[config.mk]
export PLATFORM = ihp-sg13g2
export DESIGN_NAME = pc_sequencer
export DESIGN_NICKNAME = d
export VERILOG_FILES = /design/src/rtl/pc_seq_pkg.sv /design/src/rtl/fetch_watchdog.sv /design/src/rtl/pc_sequencer.sv
export SDC_FILE = /design/constraint.sdc
export NUM_CORES = 1
export LEC_CHECK = 0
export ABC_CLOCK_PERIOD_IN_PS = 1710
export BUFFER_PORTS_ARGS = -buffer_cell sg13g2_buf_2
export CORE_MARGIN = 35
export CORE_UTILIZATION = 50
export DETAILED_ROUTE_END_ITERATION = 10
export PLACE_DENSITY = 0.85
export SYNTH_ARGS = -nofsm -noshare
export SYNTH_HDL_FRONTEND = slang
export SYNTH_HIERARCHICAL = 1
export SYNTH_SLANG_ARGS = --single-unit
[constraint.sdc]
create_clock -name clk_i -period 1.71 [get_ports clk_i]
set_clock_uncertainty 0.2 [all_clocks]
set_input_delay 0.0855 -clock clk_i [delete_from_list [all_inputs] [get_ports clk_i]]
set_output_delay 0.0855 -clock clk_i [all_outputs]
set_load 0.01 [all_outputs]
[src/rtl/pc_seq_pkg.sv]
// Shared definitions for the program-counter sequencer: state encoding, PC width, reset vector.
package pc_seq_pkg;

    localparam int unsigned PcWidth = 16;

    typedef logic [PcWidth-1:0] pc_t;
    typedef logic [1:0]         state_t;

    localparam state_t StOff   = 2'd0;
    localparam state_t StFetch = 2'd1;
    localparam state_t StExec  = 2'd2;
    localparam state_t StHalt  = 2'd3;

    localparam pc_t DefaultResetVector = 16'h0000;

    // Sequential next-PC; wraps modulo 2^PcWidth with no carry out.
    function automatic pc_t pc_inc(input pc_t pc);
        return pc + pc_t'(1);
    endfunction

endpackage

[src/rtl/fetch_watchdog.sv]
// Fetch-stall watchdog: counts consecutive stalled FETCH cycles and flags the timeout cycle.
// Only built when PC_SEQ_WATCHDOG_EN is defined.
`ifdef PC_SEQ_WATCHDOG_EN
module fetch_watchdog #(
    parameter int unsigned Timeout = 15
) (
    input  logic clk_i,
    input  logic reset_ni,
    input  logic stall_i,
    output logic timeout_o
);

    localparam int unsigned    CntW   = $clog2(Timeout + 1);
    localparam logic [CntW-1:0] CntMax = CntW'(Timeout);

    logic [CntW-1:0] cnt_q, cnt_d;

    // Any non-stalled cycle (or leaving FETCH) restarts the count from zero.
    always_comb begin
        cnt_d = '0;
        if (stall_i) begin
            cnt_d = (cnt_q == CntMax) ? cnt_q : cnt_q + CntW'(1);
        end
    end

    always_ff @(posedge clk_i or negedge reset_ni) begin
        if (!reset_ni) begin
            cnt_q <= '0;
        end else begin
            cnt_q <= cnt_d;
        end
    end

    assign timeout_o = stall_i && (cnt_q == CntMax);

endmodule
`endif

[src/rtl/pc_sequencer.sv]
// Instruction-cycle controller owning the PC: OFF -> FETCH -> EXEC -> (FETCH | HALT).
// Optional fetch watchdog enabled by defining PC_SEQ_WATCHDOG_EN.
module pc_sequencer
    import pc_seq_pkg::*;
#(
    parameter pc_t ResetVector = DefaultResetVector
`ifdef PC_SEQ_WATCHDOG_EN
    ,
    parameter int unsigned FetchTimeout = 15
`endif
) (
    input  logic               clk_i,
    input  logic               reset_ni,
    input  logic               is_powered_on_i,
    input  logic               mem_ready_i,
    input  logic               exec_done_i,
    input  logic               jump_en_i,
    input  logic [PcWidth-1:0] jump_target_i,
    input  logic               halt_i,
    output logic               fetch_req_o,
    output logic [PcWidth-1:0] fetch_addr_o,
    output logic               instr_valid_o,
    output logic [PcWidth-1:0] pc_o,
    output logic [1:0]         state_o,
    output logic               halted_o,
    output logic               fetch_fault_o
);

    state_t state_q, state_d;
    pc_t    pc_q, pc_d;
    logic   instr_valid_q, instr_valid_d;
    logic   timeout;

`ifdef PC_SEQ_WATCHDOG_EN
    logic fault_q, fault_d;

    fetch_watchdog #(
        .Timeout (FetchTimeout)
    ) u_fetch_watchdog (
        .clk_i     (clk_i),
        .reset_ni  (reset_ni),
        .stall_i   (state_q == StFetch && !mem_ready_i),
        .timeout_o (timeout)
    );

    // Sticky until power-off; timeout already excludes a same-cycle mem_ready.
    always_comb begin
        fault_d = fault_q;
        if (!is_powered_on_i) begin
            fault_d = 1'b0;
        end else if (timeout) begin
            fault_d = 1'b1;
        end
    end

    always_ff @(posedge clk_i or negedge reset_ni) begin
        if (!reset_ni) begin
            fault_q <= 1'b0;
        end else begin
            fault_q <= fault_d;
        end
    end

    assign fetch_fault_o = fault_q;
`else
    assign timeout       = 1'b0;
    assign fetch_fault_o = 1'b0;
`endif

    always_comb begin
        state_d       = state_q;
        pc_d          = pc_q;
        instr_valid_d = 1'b0;
        if (!is_powered_on_i) begin
            state_d = StOff;
            pc_d    = ResetVector;
        end else begin
            case (state_q)
                StOff: begin
                    state_d = StFetch;
                end
                StFetch: begin
                    if (mem_ready_i) begin
                        state_d       = StExec;
                        instr_valid_d = 1'b1;
                    end else if (timeout) begin
                        state_d = StHalt;
                    end
                end
                StExec: begin
                    // halt outranks jump_en; both are don't-care without exec_done.
                    if (exec_done_i) begin
                        if (halt_i) begin
                            state_d = StHalt;
                        end else if (jump_en_i) begin
                            state_d = StFetch;
                            pc_d    = jump_target_i;
                        end else begin
                            state_d = StFetch;
                            pc_d    = pc_inc(pc_q);
                        end
                    end
                end
                StHalt: begin
                    state_d = StHalt;
                end
                default: begin
                    state_d = StOff;
                    pc_d    = ResetVector;
                end
            endcase
        end
    end

    always_ff @(posedge clk_i or negedge reset_ni) begin
        if (!reset_ni) begin
            state_q       <= StOff;
            pc_q          <= ResetVector;
            instr_valid_q <= 1'b0;
        end else begin
            state_q       <= state_d;
            pc_q          <= pc_d;
            instr_valid_q <= instr_valid_d;
        end
    end

    assign fetch_req_o   = (state_q == StFetch);
    assign fetch_addr_o  = pc_q;
    assign pc_o          = pc_q;
    assign instr_valid_o = instr_valid_q;
    assign state_o       = state_q;
    assign halted_o      = (state_q == StHalt);

endmodule

# Word-level counts from Yosys, hierarchy flattened
# Index checks and enable logic that the tools add are counted.
[op_classes]
reduce_logical = 3
eq_ne = 8
add_sub_neg = 1
muxes = 13
[op_table]
columns = ["op", "n"]
rows = [
  ["two-way mux 16 bit", 5],
  ["adder 16 x 1 -> 16 bit, second input constant", 1],
  ["two-way mux 2 bit", 4],
  ["case mux 2 bit (4 select lines)", 1],
  ["inequality test 3 bit, second input constant", 2],
  ["== test 2 bit, second input constant", 2],
  ["inequality test 2 x 1 -> 1 bit, second input constant", 2],
  ["two-way mux 1 bit", 3],
  ["AND reduction 3 bit", 1],
  ["== test 2 x 1 -> 1 bit, second input constant", 1],
  ["zero test 2 bit", 1],
  ["inequality test 2 bit, second input constant", 1],
  ["AND reduction 2 bit", 1],
]
[word_totals]
out_inout_bits = 38
wordCells = 28
in_bits = 23
register_bits = 19

# Logic depth before layout (Yosys ltp)
# Gate-level depths: netlist of the first run.
[depth]
ltp_word = 6
depth_mapped = 5

# Worst setup path before layout of the first run
# OpenSTA, ideal clock, no wires.
[synth_path]
kind = "register to register"
start = "register pc_q[1], in the netlist fetch_addr_o[1]"
end = "register pc_q[13], in the netlist fetch_addr_o[13]"
required_ns = 1.384
slack_ns = 0.467
t_arrival_ns = 0.917
path_stages_with_launch = 6
synth_period_minus_slack_ns = 1.243
path_cell_list = "dfrbpq_1 -> nand4_1 -> buf_4 -> nor4_2 -> mux2_2 -> a21oi_1"
[synth_via]
elab_chain_cells = 6
[synth_rtl]
columns = ["item", "line", "source"]
rows = [
  ["start: declaration", "pc_sequencer.sv:30", "pc_t pc_q, pc_d;"],
  ["start signal: assignment", "pc_sequencer.sv:118", "pc_q <= ResetVector;"],
  ["start signal: assignment", "pc_sequencer.sv:122", "pc_q <= pc_d;"],
  ["adder 16 x 1 -> 16 bit", "pc_seq_pkg.sv:18", "return pc + pc_t'(1);"],
  ["two-way mux 16 bit", "pc_sequencer.sv:95", "end else if (jump_en_i) begin"],
  ["two-way mux 16 bit", "pc_sequencer.sv:93", "if (halt_i) begin"],
  ["two-way mux 16 bit", "pc_sequencer.sv:92", "if (exec_done_i) begin"],
  ["two-way mux 16 bit", "pc_sequencer.sv:78", "case (state_q)"],
  ["two-way mux 16 bit", "pc_sequencer.sv:74", "if (!is_powered_on_i) begin"],
]
# Every way passes these cells. The select of a mux whose other input is x is not followed.
# A chain may end at the register's enable or synchronous reset.

# Final worst setup path of the first run
[layout_path]
start = "input port is_powered_on_i"
end = "register state_q[0], in the netlist state_o[0]"
[layout_via]
elab_chain_cells = 2
word_cells_on_any_way = 4
[layout_rtl]
columns = ["item", "line", "source"]
rows = [
  ["start: declaration", "pc_sequencer.sv:14", "input logic is_powered_on_i,"],
  ["inequality test 3 bit (no source line)", "-", ""],
  ["AND reduction 2 bit (no source line)", "-", ""],
  ["end signal: assignment", "pc_sequencer.sv:117", "state_q <= StOff;"],
  ["end signal: assignment", "pc_sequencer.sv:121", "state_q <= state_d;"],
  ["end: declaration", "pc_sequencer.sv:29", "state_t state_q, state_d;"],
]
# Parallel ways exist; a longest one is shown, timed or not.

==> flow_results.xml, run 1 <==
<?xml version="1.0" encoding="UTF-8"?>
<metrics>
  <group name="run_status">
    <metric name="outcome" unit="">finished, final reports clean</metric>
  </group>
  <group name="placement">
    <metric name="placed_cells_incl_taps" unit="">233</metric>
    <metric name="postPlaceCellArea" unit="mm²">0.00294</metric>
    <metric name="dpl.hpwl" unit="mm">5.75</metric>
    <metric name="placement.io_buffers" unit="">59</metric>
    <metric name="place_ws" unit="ns">0.361</metric>
    <metric name="finalWeightedCongestion" unit="">0.535</metric>
  </group>
  <group name="yosys">
    <metric name="synthCells" unit="">182</metric>
    <metric name="synth_cell_types" unit="">32</metric>
    <metric name="ys_warn_count" unit="">3</metric>
    <metric name="yosysTopAreaCell" unit="">sg13g2_dfrbpq_1</metric>
    <metric name="post_synth_main_area_contributors" unit="">sg13g2_dfrbpq_1, sg13g2_nand4_1, sg13g2_buf_1</metric>
    <metric name="synthesized_area_divided_by_synthesized_cell_count" unit="µm²">13.6</metric>
    <metric name="ys_ff_latch" unit="">19</metric>
    <metric name="synth.top_cell.area_share" unit="">0.375</metric>
    <metric name="yosysSeqAreaShare" unit="">0.375</metric>
    <metric name="netlist_area" unit="mm²">0.00248</metric>
    <metric name="mappedNetlistNets" unit="">205</metric>
  </group>
  <group name="cells_and_area">
    <metric name="multi_input_area" unit="mm²">0.00130</metric>
    <metric name="finalNetCount" unit="">284</metric>
    <metric name="seq_area" unit="µm²">931</metric>
    <metric name="highest_count_cells_in_the_layout_ignoring_fill_and_taps" unit="">sg13g2_buf_2, sg13g2_dlygate4sd3_1, sg13g2_dfrbpq_1</metric>
    <metric name="drive_gt1_frac" unit="">0.277</metric>
    <metric name="fin_area" unit="mm²">0.00336</metric>
    <metric name="n_fill_cell" unit="">222</metric>
    <metric name="num_antenna_cells" unit="">0</metric>
    <metric name="finish.cell_count_without_fillers" unit="">260</metric>
    <metric name="layout_overhead_on_the_synthesized_area" unit="%">35.4</metric>
    <metric name="layout.cells.most_common" unit="">sg13g2_buf_2</metric>
  </group>
  <group name="drt">
    <metric name="route.detailed.wl_per_inst" unit="µm">28.5</metric>
    <metric name="first_pass_iters" unit="">4</metric>
    <metric name="ant_nets" unit="">0</metric>
    <metric name="drt-initial-drc-count" unit="">71</metric>
    <metric name="route.vias.total" unit="">1526</metric>
    <metric name="drc_violation_count_after_routing" unit="">0</metric>
    <metric name="wl" unit="mm">7.41</metric>
    <metric name="post_detailed_route_via_to_cell_ratio" unit="">5.87</metric>
  </group>
  <group name="global_routing">
    <metric name="track_usage" unit="">0.0498</metric>
    <metric name="global_route_total_overflow" unit="">0</metric>
    <metric name="grt_start_max_net_pins" unit="">9</metric>
    <metric name="wire_length_of_the_first_global_routing_pass" unit="mm">10.8</metric>
    <metric name="grt_antenna_before_repair" unit="">0</metric>
    <metric name="vias_in_the_first_global_route" unit="">1527</metric>
  </group>
  <group name="worst_setup_path">
    <metric name="crit_path_max_fanout" unit="">8</metric>
    <metric name="critPathCaptureType" unit="">flop</metric>
    <metric name="critPathLaunchType" unit="">primary input</metric>
    <metric name="critPathRequiredTime" unit="ns">1.58</metric>
    <metric name="worst_ep_arrival_time" unit="ns">1.45</metric>
    <metric name="setup.worst_path.class" unit="">primary input to flop</metric>
  </group>
  <group name="timing">
    <metric name="report.final.hold_viol_count" unit="">0</metric>
    <metric name="timing.slew.headroom" unit="">0.890</metric>
    <metric name="final_min_period_over_clock_period" unit="">0.921</metric>
    <metric name="timing.final.crit_period" unit="ns">1.57</metric>
    <metric name="maxSlewViolCount" unit="">0</metric>
    <metric name="drv_fanout" unit="">0</metric>
    <metric name="maximum_frequency_from_static_timing_analysis" unit="MHz">635</metric>
    <metric name="worstMarginPinSlew" unit="ns">0.276</metric>
    <metric name="number_of_failing_setup_endpoints_in_the_final_timing_report" unit="">0</metric>
    <metric name="fin_setup_tns" unit="ns">0</metric>
    <metric name="postLayoutSetupSlackWorst" unit="ns">0.135</metric>
    <metric name="grt_setup_unrepaired" unit="">false</metric>
  </group>
  <group name="power">
    <metric name="leakage" unit="nW">93.2</metric>
    <metric name="p_total" unit="mW">0.961</metric>
    <metric name="worst_ir_drop_vdd" unit="mV">2.59</metric>
    <metric name="p_per_area" unit="mW/mm²">286</metric>
  </group>
  <group name="cts">
    <metric name="clockBufferDepth" unit="">2</metric>
    <metric name="numCtsBuffers" unit="">5</metric>
    <metric name="clkSlewWorstSetupHoldPaths" unit="ns">0.04</metric>
    <metric name="clk-insertion-delay-late" unit="ns">0.19</metric>
    <metric name="clock_tree.root_cell" unit="">sg13g2_buf_4</metric>
    <metric name="postCtsSetupBuffers" unit="">0</metric>
    <metric name="cts_max_level" unit="">2</metric>
    <metric name="tritoncts" unit="">done</metric>
    <metric name="tritoncts_sinks" unit="">19</metric>
  </group>
  <group name="floorplanning">
    <metric name="die_y" unit="µm">140</metric>
    <metric name="effective_utilization_at_floorplan" unit="">0.552</metric>
    <metric name="std_cell_rows" unit="">17</metric>
    <metric name="top_level_ports" unit="">61</metric>
    <metric name="well_tap_cells" unit="">0</metric>
    <metric name="floorplan.core_area" unit="mm²">0.00450</metric>
    <metric name="die_w" unit="µm">140</metric>
    <metric name="fp.dieArea" unit="mm²">0.0197</metric>
  </group>
  <group name="worst_hold_path">
    <metric name="hold_path_class" unit="">primary input to flop</metric>
  </group>
  <group name="flow_run">
    <metric name="max-cap-violations" unit="">0</metric>
  </group>
</metrics>
## timing repair
item,CTS,global route
endpoints found under the hold margin,23,0
gates resized for setup,0,0
hold buffers,21,0
## state kept, by name (all words and copies together) (netlist names)
name	cells
fetch_addr_o	16
state_o	2
instr_valid_o	1
## worst paths after layout
| kind | from | cells past startpoint | slack (ns) | to |
|---|---|---|---|---|
| max reg2reg | fetch_addr_o[5] | 4 | 0.34 | fetch_addr_o[15] |
| min | exec_done_i | 4 | 0.01 | state_o[1] |
| min in group asynchronous | reset_ni | 2 | 0.28 | fetch_addr_o[10] |
| max in group asynchronous | reset_ni | 3 | 0.72 | fetch_addr_o[14] |
| min reg2reg | fetch_addr_o[7] | 1 | 0.13 | fetch_addr_o[7] |
| max | is_powered_on_i | 7 | 0.14 | state_o[0] |
## power breakdown
part	switching, mW	internal [mW]
registers	0.00777	0.612
logic	0.0592	0.0670
clock network	0.106	0.109
## cell usage after synthesis, drive strengths merged
cell type  instances
buf               26
or4                1
dfrbpq            19
or3                2
nor3               7
nor4               3
and3               5
mux2               3
a21o               5
a221oi             4
nor2              12
inv                7
and2               5
nand3              8
a22oi              3
and4               1
nand2b             5
o21ai             17
nand4             16
nor2b              5
a21oi             12
nand2             15
tielo              1
## through the flow
stage                     hold slack, ns   util
final                             0.0128  0.747
after detailed placement          0.0615  0.654
after floorplan                  -0.0284      -
after global placement            0.0580  0.654
after global routing              0.0264  0.747
after CTS                        0.00976  0.747
## layout make-up
| cell class | count | share of cell area |
|---|---|---|
| Multi-Input combinational cell | 129 | 0.387 |
| Timing Repair Buffer | 98 | 0.300 |
| Sequential cell | 19 | 0.277 |
| Clock buffer | 5 | 0.0216 |
| Inverter | 7 | 0.0113 |
| Tie cell | 1 | 0.00216 |
| Clock inverter | 1 | 0.00162 |
## routing by layer
layer | wire length, µm | vias to the layer above | global-route usage
Metal1 | - | 810 | -
Metal2 | 3980 | 682 | 0.122
Metal3 | 3240 | 34 | 0.0813
Metal4 | 180 | 0 | 0
Metal5 | 0 | - | 0
## worst max-delay path, stage by stage
cell,delay (ns)
sg13g2_dlygate4sd3_1,0.34
sg13g2_buf_2,0.12
sg13g2_buf_1,0.15
sg13g2_inv_1,0.07
sg13g2_buf_1,0.16
sg13g2_a221oi_1,0.12
sg13g2_dlygate4sd3_1,0.40
## cell families (layout without fill, tap and decap cells)
| kind of cell | count (synthesis) | in the layout | synth area share |
|---|---|---|---|
| AND/OR/NAND/NOR | 85 | 85 | 0.333 |
| multiplexers | 3 | 3 | 0.0226 |
| other | 1 | 1 | 0.00292 |
| flip-flops | 19 | 19 | 0.375 |
| buffers and inverters | 33 | 111 | 0.0986 |
| AO/OA/AOI/OAI | 41 | 41 | 0.168 |
Power figures use the tool's default switching activity.
==> run 2, diff against run 1 <==
--- a/config.mk
+++ b/config.mk
@@ -5,12 +5,13 @@
 export SDC_FILE = /design/constraint.sdc
 export NUM_CORES = 1
 export LEC_CHECK = 0
+export ABC_AREA = 1
 export ABC_CLOCK_PERIOD_IN_PS = 1710
 export BUFFER_PORTS_ARGS = -buffer_cell sg13g2_buf_2
 export CORE_MARGIN = 35
-export CORE_UTILIZATION = 50
+export CORE_UTILIZATION = 49
 export DETAILED_ROUTE_END_ITERATION = 10
-export PLACE_DENSITY = 0.85
+export PLACE_DENSITY = 0.86
 export SYNTH_ARGS = -nofsm -noshare
 export SYNTH_HDL_FRONTEND = slang
 export SYNTH_HIERARCHICAL = 1
==> run 2 against run 1 <==
Synthesized cell count down 4.4%; core utilization down 0.89 points; wire length down 7.2%; sequential cell count unchanged; critical endpoint is now fetch_addr_o[13]; largest power group unchanged.
==> flow_results.xml, run 2 <==
<?xml version="1.0" encoding="UTF-8"?>
<metrics>
  <group name="worst_hold_path">
    <metric name="hold_path_startpoint" unit="">jump_en_i</metric>
    <metric name="hold_path_class" unit="">primary input to flop</metric>
  </group>
  <group name="timing">
    <metric name="grt_setup_unrepaired" unit="">true</metric>
    <metric name="maximum_frequency_from_static_timing_analysis" unit="MHz">599</metric>
    <metric name="postLayoutSetupSlackWorst" unit="ns">0.0412</metric>
    <metric name="timing.slew.headroom" unit="">0.909</metric>
    <metric name="final_min_period_over_clock_period" unit="">0.976</metric>
    <metric name="drv_fanout" unit="">0</metric>
    <metric name="report.final.hold_viol_count" unit="">0</metric>
    <metric name="timing.final.crit_period" unit="ns">1.67</metric>
    <metric name="number_of_failing_setup_endpoints_in_the_final_timing_report" unit="">0</metric>
    <metric name="maxSlewViolCount" unit="">0</metric>
    <metric name="fin_setup_tns" unit="ns">0</metric>
    <metric name="holdWs" unit="ns">0.0254</metric>
    <metric name="worstMarginPinSlew" unit="ns">0.227</metric>
  </group>
  <group name="global_routing">
    <metric name="vias_in_the_first_global_route" unit="">1330</metric>
    <metric name="grt_antenna_before_repair" unit="">0</metric>
    <metric name="track_usage" unit="">0.0460</metric>
    <metric name="grt_start_max_net_pins" unit="">9</metric>
    <metric name="global_route_total_overflow" unit="">0</metric>
    <metric name="wire_length_of_the_first_global_routing_pass" unit="mm">9.53</metric>
  </group>
  <group name="power">
    <metric name="p_per_area" unit="mW/mm²">300</metric>
    <metric name="power.net_switching" unit="mW">0.182</metric>
    <metric name="switching_share" unit="">0.191</metric>
    <metric name="worst_ir_drop_vdd" unit="mV">2.72</metric>
    <metric name="p_comb_frac" unit="">0.168</metric>
    <metric name="power_report.internal_total" unit="mW">0.768</metric>
    <metric name="sequential_share_of_power" unit="">0.671</metric>
    <metric name="clock_power_share" unit="">0.161</metric>
    <metric name="leakage" unit="nW">94.0</metric>
  </group>
  <group name="worst_setup_path">
    <metric name="setup.worst_path.class" unit="">flop to flop</metric>
    <metric name="r2r-start" unit="">fetch_addr_o[1]</metric>
    <metric name="cell_class_contributing_the_biggest_share_of_worst_path_delay" unit="">simple AND/OR/NAND/NOR gates</metric>
    <metric name="critPathCaptureType" unit="">flop</metric>
    <metric name="crit_buf_inv" unit="">2</metric>
    <metric name="crit_path_top_delay_cell" unit="">sg13g2_dfrbpq_2</metric>
    <metric name="crit_path_max_fanout" unit="">4</metric>
    <metric name="worst_ep_arrival_time" unit="ns">1.55</metric>
    <metric name="critPathRequiredTime" unit="ns">1.59</metric>
    <metric name="cp-startpoint" unit="">fetch_addr_o[1]</metric>
    <metric name="critPathLaunchType" unit="">flop</metric>
    <metric name="critical_path.cell_chain" unit="">nand2_2 &gt; nor3_2 &gt; nand4_1 &gt; nor3_2 &gt; nand4_1 &gt; buf_1 &gt; inv_1 &gt; a21oi_1 &gt; o21ai_1 &gt; nand3_1 &gt; nand2_1</metric>
    <metric name="critical_path.max_stage_delay" unit="ns">0.21</metric>
  </group>
  <group name="floorplanning">
    <metric name="top_level_ports" unit="">61</metric>
    <metric name="std_cell_rows" unit="">17</metric>
    <metric name="effective_utilization_at_floorplan" unit="">0.515</metric>
    <metric name="well_tap_cells" unit="">0</metric>
    <metric name="die_w" unit="µm">137</metric>
    <metric name="fp.dieArea" unit="mm²">0.0188</metric>
    <metric name="die_y" unit="µm">137</metric>
    <metric name="floorplan.core_area" unit="mm²">0.00429</metric>
  </group>
  <group name="cts">
    <metric name="tritoncts" unit="">done</metric>
    <metric name="tritoncts_sinks" unit="">19</metric>
    <metric name="clk-insertion-delay-late" unit="ns">0.19</metric>
    <metric name="clockBufferDepth" unit="">2</metric>
    <metric name="clock_tree.root_cell" unit="">sg13g2_buf_2</metric>
    <metric name="cts_max_level" unit="">2</metric>
    <metric name="clkSlewWorstSetupHoldPaths" unit="ns">0.06</metric>
    <metric name="numCtsBuffers" unit="">5</metric>
  </group>
  <group name="drt">
    <metric name="post_detailed_route_via_to_cell_ratio" unit="">5.41</metric>
    <metric name="ant_nets" unit="">0</metric>
    <metric name="route.vias.total" unit="">1406</metric>
    <metric name="wl" unit="mm">6.87</metric>
    <metric name="metal3_wirelength" unit="mm">2.81</metric>
    <metric name="route.metal4.wl" unit="µm">271</metric>
    <metric name="wire_length_on_metal2" unit="mm">3.78</metric>
    <metric name="first_pass_iters" unit="">4</metric>
    <metric name="route.detailed.wl_per_inst" unit="µm">26.4</metric>
    <metric name="routed.top_layer" unit="">Metal5</metric>
    <metric name="drt-initial-drc-count" unit="">126</metric>
    <metric name="drc_violation_count_after_routing" unit="">0</metric>
  </group>
  <group name="yosys">
    <metric name="yosys-top-cells-count" unit="">sg13g2_o21ai_1, sg13g2_inv_1, sg13g2_buf_1</metric>
    <metric name="synthCells" unit="">174</metric>
    <metric name="post_synth_main_area_contributors" unit="">sg13g2_dfrbpq_1, sg13g2_o21ai_1, sg13g2_buf_1</metric>
    <metric name="synthesized_area_divided_by_synthesized_cell_count" unit="µm²">12.7</metric>
    <metric name="synth_most_common_cell" unit="">sg13g2_o21ai_1</metric>
    <metric name="ys_warn_count" unit="">3</metric>
    <metric name="synth.top_cell.area_share" unit="">0.422</metric>
    <metric name="ys_ff_latch" unit="">19</metric>
    <metric name="mappedNetlistNets" unit="">197</metric>
    <metric name="netlist_area" unit="mm²">0.00221</metric>
    <metric name="yosysTopAreaCell" unit="">sg13g2_dfrbpq_1</metric>
    <metric name="synth_cell_types" unit="">19</metric>
    <metric name="synth-main-ff-cell" unit="">sg13g2_dfrbpq_1</metric>
    <metric name="yosysSeqAreaShare" unit="">0.422</metric>
  </group>
  <group name="cells_and_area">
    <metric name="finalNetCount" unit="">284</metric>
    <metric name="highest_count_cells_in_the_layout_ignoring_fill_and_taps" unit="">sg13g2_buf_2, sg13g2_o21ai_1, sg13g2_inv_1</metric>
    <metric name="drive_gt1_frac" unit="">0.285</metric>
    <metric name="layout.cells.most_common" unit="">sg13g2_buf_2</metric>
    <metric name="largest_register_ffs" unit="">16</metric>
    <metric name="num_antenna_cells" unit="">0</metric>
    <metric name="n_fill_cell" unit="">203</metric>
    <metric name="layout_overhead_on_the_synthesized_area" unit="%">43.3</metric>
  </group>
  <group name="placement">
    <metric name="place_ws" unit="ns">0.00153</metric>
    <metric name="placement.io_buffers" unit="">59</metric>
    <metric name="finalWeightedCongestion" unit="">0.526</metric>
    <metric name="dpl.hpwl" unit="mm">5.12</metric>
  </group>
  <group name="flow_run">
    <metric name="max-cap-violations" unit="">0</metric>
  </group>
  <group name="run_status">
    <metric name="outcome" unit="">finished, final reports clean</metric>
  </group>
</metrics>
## run 2: kinds of logic after synthesis
family	share of synthesized area
compound gates	0.161
xor+xnor	0.0197
buf+inv	0.141
flops	0.422
other cells	0.00329
simple gates	0.254
## run 2: final timing paths
check	to	slack [ns]	depth (start not counted)
max	fetch_addr_o[13]	0.04	11
min	fetch_addr_o[1]	0.03	4
max reg2reg	fetch_addr_o[13]	0.04	11
min reg2reg	fetch_addr_o[1]	0.13	2
max in group asynchronous	fetch_addr_o[6]	0.73	3
min in group asynchronous	state_o[0]	0.28	2
## run 2: what timing repair did
| item | in CTS | in global routing |
|---|---|---|
| gates resized for setup | 0 | 4 |
| gates cloned | 0 | 0 |
| setup buffers | 1 | 7 |
| hold buffers | 24 | 0 |
| endpoints found under the setup margin | 2 | 5 |
| endpoints found under the hold margin | 22 | 0 |
| pin swaps | 0 | 5 |
## run 2: layer usage
metal | global-route usage | vias up
Metal4 | 0 | 2
Metal3 | 0.0707 | 53
Metal1 | - | 726
Metal2 | 0.118 | 625
Metal5 | 0 | -
## run 2: through the flow
stage          cells  instance area [µm²]   util  power [mW]
4_1_cts          253                 3110  0.725       0.948
3_3_place_gp     222                 2660  0.620       0.763
3_5_place_dp     222                 2660  0.620       0.765
5_1_grt          260                 3160  0.738       0.988
2_1_floorplan    174                 2210      -       0.701
6_report         260                 3160  0.738       0.949
## run 2: worst register-to-register path, stage by stage (launching register included)
cell and delay [ns]:
sg13g2_dfrbpq_2 0.21, sg13g2_nand2_2 0.06, sg13g2_nor3_2 0.11, sg13g2_nand4_1 0.15, sg13g2_nor3_2 0.17, sg13g2_nand4_1 0.18
sg13g2_buf_1 0.12, sg13g2_inv_1 0.05, sg13g2_a21oi_1 0.06, sg13g2_o21ai_1 0.10, sg13g2_nand3_1 0.10, sg13g2_nand2_1 0.04
## run 2: area by class of cell
class	count	area, µm²	area share
sequential	19	936	0.296
clock buffer	5	45.4	0.0143
multi-input combinational	106	960	0.303
timing repair buffer	101	1060	0.334
tie	1	7.26	0.00229
clock inverter	1	5.44	0.00172
inverter	27	152	0.0482
## run 2: power by group through the flow
stage / clock network (mW) / registers [mW] / logic (mW)
finish: 0.153 / 0.637 / 0.160
global route: 0.177 / 0.636 / 0.174
CTS: 0.157 / 0.635 / 0.156
detailed placement: 0 / 0.645 / 0.120
global placement: 0 / 0.644 / 0.119
floorplan: 0 / 0.647 / 0.0545
==> run 3, diff against run 2 <==
--- a/config.mk
+++ b/config.mk
@@ -9,9 +9,10 @@
 export ABC_CLOCK_PERIOD_IN_PS = 1710
 export BUFFER_PORTS_ARGS = -buffer_cell sg13g2_buf_2
 export CORE_MARGIN = 35
-export CORE_UTILIZATION = 49
+export CORE_UTILIZATION = 50
+export CTS_BUF_LIST = sg13g2_buf_8
 export DETAILED_ROUTE_END_ITERATION = 10
-export PLACE_DENSITY = 0.86
+export PLACE_DENSITY = 0.87
 export SYNTH_ARGS = -nofsm -noshare
 export SYNTH_HDL_FRONTEND = slang
 export SYNTH_HIERARCHICAL = 1
==> constraint.sdc (replaced) <==
create_clock -name clk_i -period 1.71 [get_ports clk_i]
set_clock_uncertainty 0.2 [all_clocks]
set_input_delay 0.0855 -clock clk_i [delete_from_list [all_inputs] [get_ports clk_i]]
set_output_delay 0.0855 -clock clk_i [all_outputs]
set_load 0.05 [all_outputs]
==> run 3 against run 2 <==
Critical path depth shrank 1; global-route usage up 0.17 points; critical path type unchanged; via count shrank 3.4%; sequential power is 0.8% higher.
==> flow_results.xml, run 3 (same netlist as run 2, synthesis figures left out) <==
<?xml version="1.0" encoding="UTF-8"?>
<metrics>
  <group name="timing">
    <metric name="holdWs" unit="ns">0.0179</metric>
    <metric name="grt_setup_unrepaired" unit="">true</metric>
    <metric name="timing.slew.headroom" unit="">0.908</metric>
    <metric name="worstMarginPinSlew" unit="ns">0.230</metric>
    <metric name="maximum_frequency_from_static_timing_analysis" unit="MHz">599</metric>
    <metric name="number_of_failing_setup_endpoints_in_the_final_timing_report" unit="">0</metric>
    <metric name="maxSlewViolCount" unit="">0</metric>
    <metric name="final_min_period_over_clock_period" unit="">0.976</metric>
    <metric name="fin_setup_tns" unit="ns">0</metric>
    <metric name="report.final.hold_viol_count" unit="">0</metric>
    <metric name="timing.final.crit_period" unit="ns">1.67</metric>
    <metric name="drv_fanout" unit="">0</metric>
  </group>
  <group name="power">
    <metric name="p_per_area" unit="mW/mm²">381</metric>
    <metric name="leakage" unit="nW">79.8</metric>
    <metric name="worst_ir_drop_vdd" unit="mV">4.57</metric>
    <metric name="p_total" unit="mW">1.18</metric>
  </group>
  <group name="worst_setup_path">
    <metric name="critPathRequiredTime" unit="ns">1.53</metric>
    <metric name="worst_ep_arrival_time" unit="ns">1.49</metric>
    <metric name="crit_path_max_fanout" unit="">4</metric>
    <metric name="critPathCaptureType" unit="">flop</metric>
    <metric name="internal_reg_to_reg_setup_slack" unit="ns">0.04</metric>
    <metric name="critPathLaunchType" unit="">flop</metric>
    <metric name="setup.worst_path.class" unit="">flop to flop</metric>
  </group>
  <group name="floorplanning">
    <metric name="die_w" unit="µm">136</metric>
    <metric name="effective_utilization_at_floorplan" unit="">0.551</metric>
    <metric name="die_y" unit="µm">136</metric>
    <metric name="floorplan.core_area" unit="mm²">0.00401</metric>
    <metric name="well_tap_cells" unit="">0</metric>
    <metric name="fp.dieArea" unit="mm²">0.0186</metric>
    <metric name="top_level_ports" unit="">61</metric>
    <metric name="std_cell_rows" unit="">16</metric>
  </group>
  <group name="cts">
    <metric name="tritoncts_sinks" unit="">19</metric>
    <metric name="clock_tree.root_cell" unit="">sg13g2_buf_8</metric>
    <metric name="numCtsBuffers" unit="">5</metric>
    <metric name="clockBufferDepth" unit="">2</metric>
    <metric name="clk-insertion-delay-late" unit="ns">0.14</metric>
    <metric name="tritoncts" unit="">done</metric>
    <metric name="cts_max_level" unit="">2</metric>
    <metric name="clkSlewWorstSetupHoldPaths" unit="ns">0.03</metric>
  </group>
  <group name="drt">
    <metric name="route.detailed.wl_per_inst" unit="µm">26.6</metric>
    <metric name="first_pass_iters" unit="">4</metric>
    <metric name="ant_nets" unit="">0</metric>
    <metric name="wl" unit="mm">6.75</metric>
    <metric name="post_detailed_route_via_to_cell_ratio" unit="">5.35</metric>
    <metric name="route.vias.total" unit="">1358</metric>
    <metric name="drc_violation_count_after_routing" unit="">0</metric>
    <metric name="drt-initial-drc-count" unit="">115</metric>
  </group>
  <group name="cells_and_area">
    <metric name="highest_count_cells_in_the_layout_ignoring_fill_and_taps" unit="">sg13g2_buf_2, sg13g2_o21ai_1, sg13g2_inv_1</metric>
    <metric name="drive_gt1_frac" unit="">0.307</metric>
    <metric name="largest_register_ffs" unit="">16</metric>
    <metric name="layout_overhead_on_the_synthesized_area" unit="%">40.8</metric>
    <metric name="layout.cells.most_common" unit="">sg13g2_buf_2</metric>
    <metric name="num_antenna_cells" unit="">0</metric>
    <metric name="utilization" unit="">0.776</metric>
    <metric name="finalNetCount" unit="">277</metric>
  </group>
  <group name="global_routing">
    <metric name="vias_in_the_first_global_route" unit="">1297</metric>
    <metric name="grt_antenna_before_repair" unit="">0</metric>
    <metric name="global_route_total_overflow" unit="">0</metric>
    <metric name="wire_length_of_the_first_global_routing_pass" unit="mm">9.39</metric>
    <metric name="grt_start_max_net_pins" unit="">9</metric>
    <metric name="track_usage" unit="">0.0477</metric>
  </group>
  <group name="worst_hold_path">
    <metric name="hold_path_class" unit="">primary input to flop</metric>
  </group>
  <group name="run_status">
    <metric name="outcome" unit="">finished, final reports clean</metric>
  </group>
  <group name="placement">
    <metric name="dpl.hpwl" unit="mm">5.20</metric>
    <metric name="placement.io_buffers" unit="">59</metric>
    <metric name="finalWeightedCongestion" unit="">0.548</metric>
  </group>
  <group name="flow_run">
    <metric name="max-cap-violations" unit="">0</metric>
  </group>
</metrics>
## run 3: changes by cell type in the layout (fill, tap and decap cells not counted), sizes merged
cell,change
buf,+3
dlygate4sd3,-10
inv,+1
## run 3: final cells by class
cell class,instances,area [µm²]
multi-input cells,106,963
flip-flops and latches,19,938
repair buffers,94,920
fillers,184,896
inverters,27,152
clock buffers,5,118
clock inverters,2,10.9
tie cells,1,7.26
## run 3: path summary, 6_finish.rpt
check,from,to,cells past startpoint
worst max-delay path,fetch_addr_o[1],fetch_addr_o[14],10
worst min-delay path,jump_target_i[2],fetch_addr_o[2],4
worst max register to register,fetch_addr_o[1],fetch_addr_o[14],10
worst min register to register,fetch_addr_o[6],fetch_addr_o[6],2
max in group asynchronous,reset_ni,instr_valid_o,3
min in group asynchronous,reset_ni,fetch_addr_o[13],2
## run 3: power by group
part	internal, mW	switching [mW]	total, mW
registers	0.628	0.0137	0.642
logic	0.0733	0.127	0.201
clock network	0.219	0.122	0.341
## run 3: through the flow
step,setup WS [ns],cells,area [µm²]
3_3_place_gp,0.147,221,2660
5_1_grt,-0.0707,254,3110
2_1_floorplan,0.0116,174,2220
3_5_place_dp,0.0589,221,2660
4_1_cts,0.0484,242,3020
6_report,0.0412,254,3110
## run 3: per-layer routing
metal,GRT usage,up-vias,routed length [µm]
Metal1,-,719,-
Metal2,0.120,594,3590
Metal3,0.0742,45,2850
Metal4,0.00172,0,302
Metal5,0,-,0
## run 3: repair_timing
item / 4_1_cts / 5_1_grt
hold endpoints to repair: 15 / 0
hold buffers: 14 / 0
setup buffers: 0 / 12
gates resized for setup: 0 / 2
endpoints found under the setup margin: 0 / 5
## run 3: critical path: stages (launching register included)
cell	delay, ns
sg13g2_dfrbpq_2	0.19
sg13g2_nand2_2	0.07
sg13g2_nor3_2	0.09
sg13g2_nand4_1	0.10
sg13g2_buf_2	0.12
sg13g2_nor3_2	0.08
sg13g2_nand4_1	0.21
sg13g2_nor3_2	0.20
sg13g2_xor2_1	0.15
sg13g2_nor2_1	0.05
sg13g2_o21ai_1	0.08
